--- src/rtl/if_pkg.sv ---
// Shared definitions for the instruction-fetch unit: FSM encoding,
// datapath constants and the fetch address range check.
package if_pkg;

  // FSM state encoding, kept as plain constants for legacy compatibility.
  localparam logic [1:0] ST_BOOT  = 2'd0;
  localparam logic [1:0] ST_RUN   = 2'd1;
  localparam logic [1:0] ST_HALT  = 2'd2;
  localparam logic [1:0] ST_FAULT = 2'd3;

  localparam int unsigned INSTR_W = 32;
  localparam logic [31:0] PC_STEP = 32'd4;

  // A fetch is legal only when the full word index lies inside the memory.
  // The whole index is compared, not just the bits that address the memory,
  // so a PC that wraps or runs past the end is caught.
  function automatic logic word_in_range(input logic [29:0] word_idx,
                                         input int unsigned mem_words);
    return {2'b00, word_idx} < mem_words;
  endfunction

endpackage

--- src/rtl/if_out_stage.sv ---
// Valid/ready output register with flush. A push loads new data and sets
// valid; otherwise an accepted entry drains. Flush drops valid and
// overrides everything else. The producer must only push when the slot
// is free or being accepted in the same cycle.
module if_out_stage #(
  parameter int unsigned DATA_W = 64
) (
  input  logic              clk,
  input  logic              rst_n,
  input  logic              push,
  input  logic              flush,
  input  logic              ready,
  input  logic [DATA_W-1:0] data_in,
  output logic              valid,
  output logic [DATA_W-1:0] data_out
);

  // Valid flag: flush beats push, push beats drain.
  // NOTE: state registers use non-blocking assignments so every flop
  // samples pre-edge values regardless of statement order.
  always_ff @(posedge clk or negedge rst_n) begin
    if (!rst_n) begin
      valid <= 1'b0;
    end else if (flush) begin
      valid <= 1'b0;
    end else if (push) begin
      valid <= 1'b1;
    end else if (valid && ready) begin
      valid <= 1'b0;
    end
  end

  // Payload register: only changes on a push, so it is stable while stalled.
  always_ff @(posedge clk or negedge rst_n) begin
    if (!rst_n) begin
      data_out <= '0;
    end else if (push && !flush) begin
      data_out <= data_in;
    end
  end

endmodule

--- src/rtl/fetch_controller.sv ---
// Instruction fetch controller: sequences the PC, reads the combinational
// instruction memory and hands instructions to decode through a registered
// valid/ready slot. Handles redirects, halt/resume and a sticky fetch fault.
module fetch_controller
  import if_pkg::*;
#(
  parameter logic [31:0] RESET_PC  = 32'h0000_0000,
  parameter int unsigned MEM_WORDS = 256
) (
  input  logic               clk,
  input  logic               rst_n,
  output logic [31:0]        imem_addr,
  input  logic [INSTR_W-1:0] imem_data,
  input  logic               redirect_valid,
  input  logic [31:0]        redirect_target,
  input  logic               halt_req,
  output logic               if_valid,
  input  logic               if_ready,
  output logic [INSTR_W-1:0] if_instr,
  output logic [31:0]        if_pc,
  output logic               fault,
  output logic [31:0]        fetch_count
);

  logic [1:0]  state, state_nxt;
  logic [31:0] pc, pc_nxt;
  logic        fault_nxt;
  logic        push, flush, load;

  assign imem_addr = pc;
  // The slot can take a new instruction when empty or being drained now.
  assign load = !if_valid || if_ready;

  // Next-state, next-PC and output-stage control.
  // NOTE: every always_comb output gets a default first so no path
  // leaves a signal unassigned and infers a latch.
  always_comb begin
    state_nxt = state;
    pc_nxt    = pc;
    fault_nxt = fault;
    push      = 1'b0;
    flush     = 1'b0;
    if (state == ST_BOOT) begin
      state_nxt = halt_req ? ST_HALT : ST_RUN;
    end else if (redirect_valid) begin
      // Redirect wins over stall, halt and fault; no fetch this cycle.
      flush  = 1'b1;
      pc_nxt = redirect_target;
      if (redirect_target[1:0] != 2'b00) begin
        state_nxt = ST_FAULT;
        fault_nxt = 1'b1;
      end else if (state == ST_FAULT) begin
        state_nxt = ST_RUN;
        fault_nxt = 1'b0;
      end
    end else if (state == ST_RUN) begin
      if (load) begin
        if (word_in_range(pc[31:2], MEM_WORDS)) begin
          push   = 1'b1;
          pc_nxt = pc + PC_STEP;
          if (halt_req) state_nxt = ST_HALT;
        end else begin
          // PC stays on the offending address for debug.
          state_nxt = ST_FAULT;
          fault_nxt = 1'b1;
        end
      end else if (halt_req) begin
        state_nxt = ST_HALT;
      end
    end else if (state == ST_HALT) begin
      if (!halt_req) state_nxt = ST_RUN;
    end
  end

  // FSM, PC and sticky fault registers.
  always_ff @(posedge clk or negedge rst_n) begin
    if (!rst_n) begin
      state <= ST_BOOT;
      pc    <= RESET_PC;
      fault <= 1'b0;
    end else begin
      state <= state_nxt;
      pc    <= pc_nxt;
      fault <= fault_nxt;
    end
  end

  // Count decode acceptances; flushes do not undo an accepted handshake.
  always_ff @(posedge clk or negedge rst_n) begin
    if (!rst_n) begin
      fetch_count <= '0;
    end else if (if_valid && if_ready) begin
      fetch_count <= fetch_count + 32'd1;
    end
  end

  logic [31+INSTR_W:0] out_data;

  if_out_stage #(
    .DATA_W (32 + INSTR_W)
  ) u_out_stage (
    .clk      (clk),
    .rst_n    (rst_n),
    .push     (push),
    .flush    (flush),
    .ready    (if_ready),
    .data_in  ({pc, imem_data}),
    .valid    (if_valid),
    .data_out (out_data)
  );

  assign if_pc    = out_data[31+INSTR_W:INSTR_W];
  assign if_instr = out_data[INSTR_W-1:0];

endmodule
--- config.mk ---
export PLATFORM = ihp-sg13g2
export DESIGN_NAME = fetch_controller
export DESIGN_NICKNAME = d
export VERILOG_FILES = /design/src/rtl/if_pkg.sv /design/src/rtl/if_out_stage.sv /design/src/rtl/fetch_controller.sv
export SDC_FILE = /design/constraint.sdc
export NUM_CORES = 1
export LEC_CHECK = 0
export BUFFER_PORTS_ARGS = -buffer_cell sg13g2_buf_2
export CAP_MARGIN = 20
export CORE_ASPECT_RATIO = 0.7
export CORE_UTILIZATION = 26
export CTS_CLUSTER_DIAMETER = 120
export DETAILED_ROUTE_END_ITERATION = 16
export PLACE_DENSITY = 0.47
export RECOVER_POWER = 100
export SLEW_MARGIN = 20
export SYNTH_ARGS = -nofsm -noshare
export SYNTH_HDL_FRONTEND = slang
export SYNTH_SLANG_ARGS = --single-unit
--- constraint.sdc ---
create_clock -name clk -period 2.2 [get_ports clk]
set_input_delay 0 -clock clk [delete_from_list [all_inputs] [get_ports clk]]
set_output_delay 0 -clock clk [all_outputs]
set_load 0.01 [all_outputs]
Word level (Yosys, flattened, before mapping)
Cells that the tools add are included.
Widths: inputs -> output; s select.
{ "word_totals": {"register_bits": 132, "elab_cells": 63} }
{ "classes": {"mux": 31, "eq_ne": 7, "reduce_logical": 15, "order_cmp": 1, "n_bitwise": 1, "add_sub_neg": 2} }
{ "op_table": {"columns": ["cell", "count"], "rows": [
  ["$mux 32", 4],
  ["$add 32x1->32 const B", 1],
  ["$add 32x3->32 const B", 1],
  ["$lt 30x9->1 const B", 1],
  ["$mux 2", 11],
  ["$mux 1", 16],
  ["$reduce_bool 2->1", 4],
  ["$reduce_and 5->1", 1],
  ["$eq 2x2->1 const B", 2],
  ["$ne 4x1->1 const B", 1],
  ["$ne 4x2->1 const B", 1],
  ["$reduce_and 4->1", 1],
  ["$reduce_bool 4->1", 1],
  ["$ne 3x1->1 const B", 1],
  ["$reduce_and 3->1", 1],
  ["$reduce_bool 3->1", 1],
  ["$eq 2x1->1 const B", 1],
  ["$logic_and 1x1->1", 2],
  ["$logic_not 1->1", 2],
  ["$logic_not 2->1", 1],
  ["$ne 2x2->1 const B", 1],
  ["$logic_or 1x1->1", 1],
  ["$not 1->1", 1]
]} }

Longest topological paths before layout
Gate-level depths: netlist (run 1).
{ "depth": {"depth_word": 8, "mapped_depth": 8} }

By module
A second synthesis (run 1) with hierarchy kept.
{ "unflattened": {"cells_unflattened": 449, "hier_area_um2": 10439.6} }
{ "by_module_without_submodules": {"columns": ["module", "area_per_inst_um2", "cells_per_inst", "instances"], "rows": [
  ["fetch_controller", 5762.1, 309, 1],
  ["if_out_stage", 4677.5, 140, 1]
]} }

Worst setup path before layout (run 1)
OpenSTA, ideal clock, no wires.
{ "synth_path": {"path_kind": "register -> register", "startpoint": "register u_out_stage.valid", "endpoint": "register fetch_count[21]", "setup_ns": 0.123, "setup_slack_ns": 0.856, "period_less_slack_ns": 1.344, "required_ns": 2.077, "stages_incl_launch_ff": 6, "arrival_time_ns": 1.220, "cell_sequence": "dfrbpq_1 nand4_1 or4_1 nor4_2 nand4_1 xnor2_1"} }
{ "synth_via": {"elab_chain_len": 1} }
{ "synth_lines": {"columns": ["item", "line_no", "rtl"], "rows": [
  ["from (decl)", "if_out_stage.sv:14", "output logic valid,"],
  ["from (signal assigned)", "if_out_stage.sv:23", "valid <= 1'b0;"],
  ["from (signal assigned)", "if_out_stage.sv:25", "valid <= 1'b0;"],
  ["from (signal assigned)", "if_out_stage.sv:27", "valid <= 1'b1;"],
  ["$logic_and 1x1->1", "fetch_controller.sv:92", "end else if (if_valid && if_ready) begin"],
  ["to (signal assigned)", "fetch_controller.sv:93", "fetch_count <= fetch_count + 32'd1;"],
  ["to (decl)", "fetch_controller.sv:22", "output logic [31:0] fetch_count"]
]} }
Every way passes these cells.
A chain may end at the register's enable or synchronous reset.

Worst setup path in the final report (run 1)
{ "layout_path": {"startpoint": "register pc[22] (netlist: imem_addr[22])", "endpoint": "register u_out_stage.data_out[46]"} }
{ "layout_via": {"elab_chain_len": 7} }
{ "layout_lines": {"columns": ["item", "line_no", "rtl"], "rows": [
  ["from (decl)", "fetch_controller.sv:26", "logic [31:0] pc, pc_nxt;"],
  ["from (signal assigned)", "fetch_controller.sv:83", "pc <= pc_nxt;"],
  ["$lt 30x9->1", "if_pkg.sv:19", "return {2'b00, word_idx} < mem_words;"],
  ["$mux 1", "fetch_controller.sv:58", "if (word_in_range(pc[31:2], MEM_WORDS)) begin"],
  ["$mux 1", "fetch_controller.sv:57", "if (load) begin"],
  ["$mux 1", "fetch_controller.sv:56", "end else if (state == ST_RUN) begin"],
  ["$mux 1", "fetch_controller.sv:45", "end else if (redirect_valid) begin"],
  ["$mux 1", "fetch_controller.sv:43", "if (state == ST_BOOT) begin"],
  ["$logic_and 1x1->1", "if_out_stage.sv:37", "end else if (push && !flush) begin"],
  ["to (signal assigned)", "if_out_stage.sv:38", "data_out <= data_in;"],
  ["to (decl)", "if_out_stage.sv:15", "output logic [DATA_W-1:0] data_out"]
]} }
Every way passes these cells.

==> results.yml, run 1 <==
yosys:
  synth_ff_type: "dfrbpq_1"
  synth.cell_area_um2: 10300
  synth_nets: 546
  synth_cell_type_count: 30
  ys_seq_elements: 132
  synth_top_area_share_pct: 62.8
  synth-compound-area-share_pct: 5.51
  synth.area.top_cells: "dfrbpq_1 63%, mux2_1 9.2%, xnor2_1 3.5%"
  synth_area_per_cell_um2: 21.6
  yosysWarnings: 1
  synth_comb_area_leader: "simple AND/OR/NAND/NOR gates"
  synth_top_cell_by_area: "dfrbpq_1"
  synth_xor_area_share_pct: 4.51
  yosys-mux-area-fraction_pct: 9.17
  seq_area_frac_synth_pct: 62.8
  yosys.area_share.simple_pct: 14.3
  syn_inst: 477
sta:
  finalMaxSlewViolations: 0
  fin_crit_ns: 1.83
  worst_slack_ns: 0.368
  max_freq_ghz: 0.546
  period_share_pct: 83.3
  setup_viol_count_final: 0
  tns_ns: 0
  max_slew_margin_pct: 81.5
  tightest_slew_ns: 0.464
  holdWs_ns: 0.0562
  rsz0062_at_grt: "false"
  drv_fanout: 1
  fin_worst_skew_ns: 0.0150
  hold_viol_final: 0
power:
  vdd_drop_max_uv: 4070
  combPwrFrac_pct: 5.2
  powerDensity_nw_per_um2: 465
  p_leak_nw: 1600
  power.share.clock_pct: 45.2
  pwr-share-seq_pct: 49.6
  p_int_mw: 5.64
  switchingPower_mw: 1.13
  total_power_mw: 6.77
  p_sw_share_pct: 16.7
detailed_routing:
  post_drt_wl_per_cell_um: 31.1
  drtPass1Iterations: 4
  via_per_inst: 5.74
  drt_iter0_drc: 180
  remaining_drc_errors: 0
  drtAntennaViolNets: 0
  vias: 4708
  wl_um: 25500
cts:
  cts_resized: 0
  cts_sinks: 132
  htreeDepth: 5
  cts_made_buffers: 49
  cts_tree: "done"
  clock_path_buffers: 3
  root_buffer: "buf_8"
  clk_latency_ns: 0.37
  clk_pin_slew_ns: 0.03
cells_and_area:
  layout_commonest_cell: "buf_1"
  fin_util_pct: 37.8
  layout_common_cells: "178 x buf_1, 132 x dfrbpq_1, 69 x buf_2"
  nNetsFinal: 887
  synthToLayoutAreaGrowth_pct: 41.5
  final_cells: 820
  stdcell_area_um2: 14600
  n_fill_cell: 2413
  drive_gt1_share_pct: 14.6
  antenna_cells: 0
min_path:
  hp-class: "input port to flop"
critical_path:
  crit_type: "flop to flop"
  cp_num_buf_inv: 3
  worstSetupPathDepth: 8
  critPathMaxStageDelay_ns: 0.25
  ff2ff_path_depth: 8
  worstPathCellList: "nor4_1, nand4_1, or2_1, nor3_2, buf_1, buf_2, buf_1, nor2b_1"
  r2r_start: "imem_addr[22]"
  crit_end: "u_out_stage.data_out[46]"
  cp-start-kind: "flop"
  worst_setup_path_end_kind: "flop"
  path_common_cell: "buf_1"
  crit_family: "simple AND/OR/NAND/NOR gates"
  worstPathRequired_ns: 2.45
  timing.reg2reg.setup_slack_ns: 0.37
  crit_start: "imem_addr[22]"
  cp_slowest_cell: "nor3_2"
  arrival_ns: 2.08
  cp_max_fo: 8
  r2r_end: "u_out_stage.data_out[46]"
place:
  finalWeightedCongestion: 0.549
  placed_cells: 699
  hpwl_um: 19400
  place_ws_ns: 0.493
  portBuffers: 198
  place_area_um2: 12200
outcome:
  status: "complete, but fails checks"
  violations: "max-fanout violations"
global_route:
  grt_util_all_layers_pct: 6.06
  antenna_found_initial: 0
  grt_max_degree: 17
  overflow: 0
  grt_pass1_vias: 5189
  grt_pass1_wl_um: 38100
floorplanning:
  core_area_um2: 38500
  nWellTaps: 0
  start_util_pct: 26.7
  die-area_um2: 55000
  die-width_um: 273
  die_h_um: 201
  io_pins: 199
  rows: 43
run:
  drv_cap: 0
[sequential cells by signal, summed over array words and instances, names as in the netlist]
signal / flops
state: 2
imem_addr: 32
u_out_stage.valid: 1
fetch_count: 32
u_out_stage.data_out: 64
fault: 1
[what timing repair did]
action | CTS | global route
setup buffers | 0 | 0
hold buffers | 68 | 0
endpoints found under the hold margin | 73 | 0
[worst min-delay path, cell delays in order]
cell and delay, ns:
buf_2 0.09, buf_1 0.16, nand3_1 0.07, o21ai_1 0.05
[synthesized netlist by cell type (11+ instances only)]
library cell / number
dfrbpq_1: 132
mux2_1: 52
nand2_1: 31
o21ai_1: 28
xnor2_1: 25
nor2b_1: 24
nand4_1: 23
inv_1: 21
a21oi_1: 17
buf_1: 17
nor2_1: 15
nand3_1: 14
a22oi_1: 11
nand2b_1: 11
[worst min path at each step]
stage | startpoint | end | slack (ns) | depth (start not counted)
2_1_floorplan | rst_n | fault | 0.1 | 0
3_3_place_gp | redirect_target[13] | imem_addr[13] | 0.18 | 3
3_5_place_dp | redirect_target[11] | imem_addr[11] | 0.18 | 3
4_1_cts | redirect_valid | imem_addr[14] | 0.04 | 4
5_1_grt | redirect_valid | imem_addr[2] | 0.08 | 4
6_report | redirect_valid | imem_addr[14] | 0.06 | 4
[cell families after synthesis]
group,count (synthesis)
and+or+nand+nor,155
xor gates and xnor gates,32
DFF,132
muxes,52
AOI/OAI and AO/OA,59
buffers and inverters,47
[routing by layer]
layer	GRT usage (%)	wire length (um)
Metal5	0	0
Metal4	0.0159	277
Metal3	10.2	11500
Metal2	14.5	13700
[layout make-up]
class / instances / area, um2 / share of cell area [%]
clock buffers: 49 / 1500 / 10.3
clock inverters: 4 / 21.8 / 0.150
inverters: 21 / 114 / 0.785
multi-input cells: 298 / 3410 / 23.4
flip-flops and latches: 132 / 6470 / 44.4
repair buffers: 316 / 3040 / 20.9
[power by group through the flow]
| stage | Combinational [mW] | Clock [mW] | Sequential, mW |
|---|---|---|---|
| 2_1_floorplan | 0.109 | 0 | 3.38 |
| 3_3_place_gp | 0.289 | 0 | 3.39 |
| 3_5_place_dp | 0.293 | 0 | 3.39 |
| 4_1_cts | 0.369 | 3.11 | 3.36 |
| 5_1_grt | 0.388 | 3.23 | 3.37 |
| 6_report | 0.352 | 3.06 | 3.36 |
Note: power is estimated with default switching activity, not from simulation.
==> run 2: changes to the inputs <==
==> constraint.sdc (replaced) <==
create_clock -name clk -period 1.9 [get_ports clk]
set_input_delay 0 -clock clk [delete_from_list [all_inputs] [get_ports clk]]
set_output_delay 0 -clock clk [all_outputs]
set_load 0.01 [all_outputs]
==> results.yml, run 2 (same netlist as run 1, synthesis figures left out) <==
cells_and_area:
  n_fill_cell: 2410
  largest_reg_flops: 64
  antenna_cells: 0
  synthToLayoutAreaGrowth_pct: 42.5
  top_register: "u_out_stage.data_out"
  stdcell_area_um2: 14700
  drive_gt1_share_pct: 14.3
  layout_commonest_cell: "buf_1"
  nNetsFinal: 897
  layout_common_cells: "187 x buf_1, 132 x dfrbpq_1, 70 x dlygate4sd3_1"
  fin_util_pct: 38.0
cts:
  cts_tree: "done"
  cts_made_buffers: 49
  clk_pin_slew_ns: 0.03
  htreeDepth: 5
  root_buffer: "buf_8"
  clk_latency_ns: 0.37
  cts_sinks: 132
  clock_path_buffers: 3
floorplanning:
  die-width_um: 273
  die-area_um2: 55000
  core_area_um2: 38500
  die_h_um: 201
  io_pins: 199
  rows: 43
  nWellTaps: 0
  start_util_pct: 26.7
critical_path:
  cp-start-kind: "flop"
  crit_start: "fetch_count[0]"
  r2r_start: "fetch_count[0]"
  arrival_ns: 1.90
  cp_max_fo: 5
  crit_type: "flop to flop"
  worstPathRequired_ns: 2.15
  worst_setup_path_end_kind: "flop"
global_route:
  grt_max_degree: 17
  grt_pass1_vias: 5170
  overflow: 0
  grt_pass1_wl_um: 37800
  grt_util_all_layers_pct: 6.01
  antenna_found_initial: 0
run:
  drv_cap: 0
place:
  place_ws_ns: 0.219
  place_area_um2: 12300
  hpwl_um: 19400
  portBuffers: 198
  finalWeightedCongestion: 0.550
min_path:
  hp-class: "input port to flop"
  hold_start: "imem_data[16]"
power:
  p_leak_nw: 1600
  total_power_mw: 7.84
  switchingPower_mw: 1.31
  combPwrFrac_pct: 5.2
  p_sw_share_pct: 16.7
  p_int_mw: 6.53
  pwr-share-seq_pct: 49.6
  vdd_drop_max_uv: 8270
  powerDensity_nw_per_um2: 535
  power.share.clock_pct: 45.2
detailed_routing:
  metal4_length_um: 286
  drtAntennaViolNets: 0
  metal3_length_um: 11500
  highest_layer: "Metal5"
  drt-metal2-wl_um: 13900
  vias: 4790
  drt_iter0_drc: 121
  via_per_inst: 5.77
  remaining_drc_errors: 0
  post_drt_wl_per_cell_um: 30.9
  drtPass1Iterations: 4
  wl_um: 25700
sta:
  drv_fanout: 1
  fin_worst_skew_ns: 0.0188
  period_share_pct: 87.0
  finalMaxSlewViolations: 0
  worst_slack_ns: 0.248
  fin_crit_ns: 1.65
  max_freq_ghz: 0.605
  hold_viol_final: 0
  tightest_slew_ns: 0.442
  max_slew_margin_pct: 82.4
  setup_viol_count_final: 0
  tns_ns: 0
  rsz0062_at_grt: "false"
outcome:
  violations: "max-fanout violations"
  status: "complete, but fails checks"
run 2: changes by cell type in the layout (fill, tap and decap cells not counted):
cell           previous run  this run
dlygate4sd3_1            68        70
buf_8                    33        34
buf_1                   178       187
buf_2                    69        67
run 2: final cells by class:
class	count	area (um2)	share of cell area [%]
sequential	132	6470	44.1
multi-input combinational	298	3410	23.3
timing repair buffer	326	3150	21.5
clock buffer	49	1500	10.3
inverter	21	114	0.780
clock inverter	4	21.8	0.148
run 2: power by group through the flow:
stage	Clock, mW	Sequential (mW)	Combinational, mW
6_report	3.54	3.89	0.409
5_1_grt	3.74	3.90	0.448
4_1_cts	3.60	3.89	0.430
3_5_place_dp	0	3.92	0.340
3_3_place_gp	0	3.92	0.339
2_1_floorplan	0	3.92	0.126
run 2: layer usage:
metal / vias to the layer above / GRT usage (%)
Metal1: 2480 / -
Metal2: 2251 / 14.3
Metal3: 57 / 10.1
Metal4: 2 / 0.0318
Metal5: - / 0
run 2: final timing paths:
check | cells past startpoint | end | slack [ns]
min in group asynchronous | 2 | imem_addr[4] | 0.36
worst min register to register | 1 | u_out_stage.data_out[51] | 0.27
worst max-delay path | 5 | fetch_count[21] | 0.25
max in group asynchronous | 5 | imem_addr[11] | 0.77
worst max register to register | 5 | fetch_count[21] | 0.25
worst min-delay path | 3 | u_out_stage.data_out[16] | 0.19
run 2: repair_timing:
action	CTS	global route
gates resized for setup	0	0
hold endpoints to repair	76	0
hold buffers	70	0
setup buffers	0	0
run 2: through the flow:
step | hold WS, ns | instances
final | 0.187 | 830
after detailed placement | 0.185 | 707
after floorplan | 0.0970 | 477
after global placement | 0.185 | 706
after CTS | 0.152 | 830
after global routing | 0.144 | 830
run 2: worst max-delay path, cell delays in order, from the launching register on:
cell and delay, ns:
dfrbpq_1 0.22, nand4_1 0.29, or4_1 0.29, nor4_1 0.41, nand4_1 0.21, xnor2_1 0.12
==> run 3: changes to the inputs <==
--- a/config.mk
+++ b/config.mk
@@ -8,11 +8,13 @@
 export BUFFER_PORTS_ARGS = -buffer_cell sg13g2_buf_2
 export CAP_MARGIN = 20
 export CORE_ASPECT_RATIO = 0.7
+export CORE_MARGIN = 20
 export CORE_UTILIZATION = 26
 export CTS_CLUSTER_DIAMETER = 120
 export DETAILED_ROUTE_END_ITERATION = 16
 export PLACE_DENSITY = 0.47
 export RECOVER_POWER = 100
+export REMOVE_ABC_BUFFERS = 1
 export SLEW_MARGIN = 20
 export SYNTH_ARGS = -nofsm -noshare
 export SYNTH_HDL_FRONTEND = slang
==> constraint.sdc (replaced) <==
create_clock -name clk -period 1.9 [get_ports clk]
set_input_delay 0.38 -clock clk [delete_from_list [all_inputs] [get_ports clk]]
set_output_delay 0.38 -clock clk [all_outputs]
set_load 0.01 [all_outputs]
==> results.yml, run 3 (same netlist as run 1, synthesis figures left out) <==
outcome:
  status: "complete, but fails checks"
  violations: "max-fanout violations"
detailed_routing:
  drt-metal2-wl_um: 13300
  wl_um: 25100
  metal3_length_um: 11400
  drtAntennaViolNets: 0
  metal4_length_um: 385
  drtPass1Iterations: 4
  post_drt_wl_per_cell_um: 33.0
  drt_iter0_drc: 177
  via_per_inst: 5.89
  remaining_drc_errors: 0
  vias: 4484
critical_path:
  crit_type: "flop to flop"
  cp_num_buf_inv: 2
  timing.reg2reg.setup_slack_ns: 0.24
  worstSetupPathDepth: 7
  ff2ff_path_depth: 7
  worstPathRequired_ns: 2.14
  r2r_start: "imem_addr[27]"
  arrival_ns: 1.89
  cp_slowest_cell: "nor3_2"
  r2r_end: "u_out_stage.data_out[20]"
  crit_family: "simple AND/OR/NAND/NOR gates"
  critPathMaxStageDelay_ns: 0.25
  worst_setup_path_end_kind: "flop"
  cp_max_fo: 8
  worstPathCellList: "nor4_1, nand4_1, or2_1, nor3_2, buf_16, buf_1, mux2_1"
  cp-start-kind: "flop"
place:
  placed_cells: 708
  hpwl_um: 19900
  finalWeightedCongestion: 0.545
  portBuffers: 198
global_route:
  overflow: 0
  grt_pass1_vias: 4896
  grt_max_degree: 17
  grt_util_all_layers_pct: 5.73
  antenna_found_initial: 0
  grt_pass1_wl_um: 37100
floorplanning:
  start_util_pct: 26.6
  nWellTaps: 0
  die_h_um: 206
  die-width_um: 278
  rows: 43
  die-area_um2: 57400
  core_area_um2: 38600
  io_pins: 199
power:
  powerDensity_nw_per_um2: 569
  vdd_drop_max_uv: 11900
  p_leak_nw: 1640
  total_power_mw: 7.74
cts:
  clock_path_buffers: 3
  clk_pin_slew_ns: 0.02
  cts_resized: 0
  cts_tree: "done"
  clk_latency_ns: 0.36
  htreeDepth: 5
  cts_setup_buffers: 0
  cts_hold_buffers: 0
  cts_sinks: 132
  cts_made_buffers: 49
  root_buffer: "buf_8"
cells_and_area:
  drive_gt1_share_pct: 16.0
  n_fill_cell: 2509
  antenna_cells: 0
  largest_reg_flops: 64
  layout_commonest_cell: "buf_1"
  layout_common_cells: "186 x buf_1, 132 x dfrbpq_1, 66 x buf_2"
  top_register: "u_out_stage.data_out"
  fin_util_pct: 35.2
  synthToLayoutAreaGrowth_pct: 32.2
  final_cells: 761
  nNetsFinal: 828
sta:
  finalMaxSlewViolations: 0
  rsz0062_at_grt: "false"
  fin_crit_ns: 1.66
  max_slew_margin_pct: 81.9
  max_freq_ghz: 0.604
  period_share_pct: 87.1
  fin_worst_skew_ns: 0.0113
  drv_fanout: 1
  setup_viol_count_final: 0
  hold_viol_final: 0
  holdWs_ns: 0.199
  tightest_slew_ns: 0.453
min_path:
  hold_start: "redirect_target[14]"
  worstHoldEndpoint: "imem_addr[14]"
  holdPathStages: 3
  hp-class: "input port to flop"
run:
  drv_cap: 0
[run 3: cell count changes in the layout (fill, tap and decap cells not counted)]
cell,before,now
buf_1,187,186
buf_16,16,17
buf_2,67,66
buf_8,34,36
dlygate4sd3_1,70,0
nor4_1,11,10
nor4_2,0,1
[run 3: report_power, final]
group,internal [mW],switching [mW],total [mW]
clock,2.50,1.03,3.52
combinational,0.135,0.191,0.326
sequential,3.82,0.0684,3.89
[run 3: routing by layer]
metal	GRT usage (%)	share of wire [%]	vias up
Metal1	-	-	2341
Metal2	13.6	53	2075
Metal3	9.67	45	66
Metal4	0.0686	1.5	2
Metal5	0	0.0080	-
[run 3: area by class of cell]
type	count	area, um2	share of cell area, %
inverter	21	114	0.840
sequential	132	6470	47.5
clock buffer	49	1500	11.1
multi-input combinational	298	3420	25.1
clock inverter	4	21.8	0.160
timing repair buffer	257	2080	15.3
[run 3: how the worst max path moves through the flow]
| stage | start | to | slack, ns |
|---|---|---|---|
| final | imem_addr[27] | u_out_stage.data_out[20] | 0.24 |
| after global routing | imem_addr[27] | u_out_stage.data_out[20] | 0.07 |
| after CTS | imem_addr[27] | u_out_stage.data_out[33] | 0.21 |
| after detailed placement | if_ready | fetch_count[23] | 0.14 |
| after global placement | if_ready | fetch_count[28] | 0.23 |
| after floorplan | imem_addr[22] | u_out_stage.data_out[0] | -0.56 |
[run 3: worst register-to-register path: cells and delay by family, from the launching register on]
kind / cells / stage delay (ns)
AND/OR/NAND/NOR: 4 / 0.87
multiplexers: 1 / 0.19
buffers and inverters: 2 / 0.30
flip-flops: 1 / 0.19
[run 3: per-stage QoR]
stage                     area (um2)  setup TNS, ns  setup slack [ns]
after global placement         12400              0             0.226
final                          13600              0             0.245
after detailed placement       12400              0             0.144
after global routing           13600              0            0.0725
after CTS                      13900              0             0.208
after floorplan                10000         -32.73            -0.560
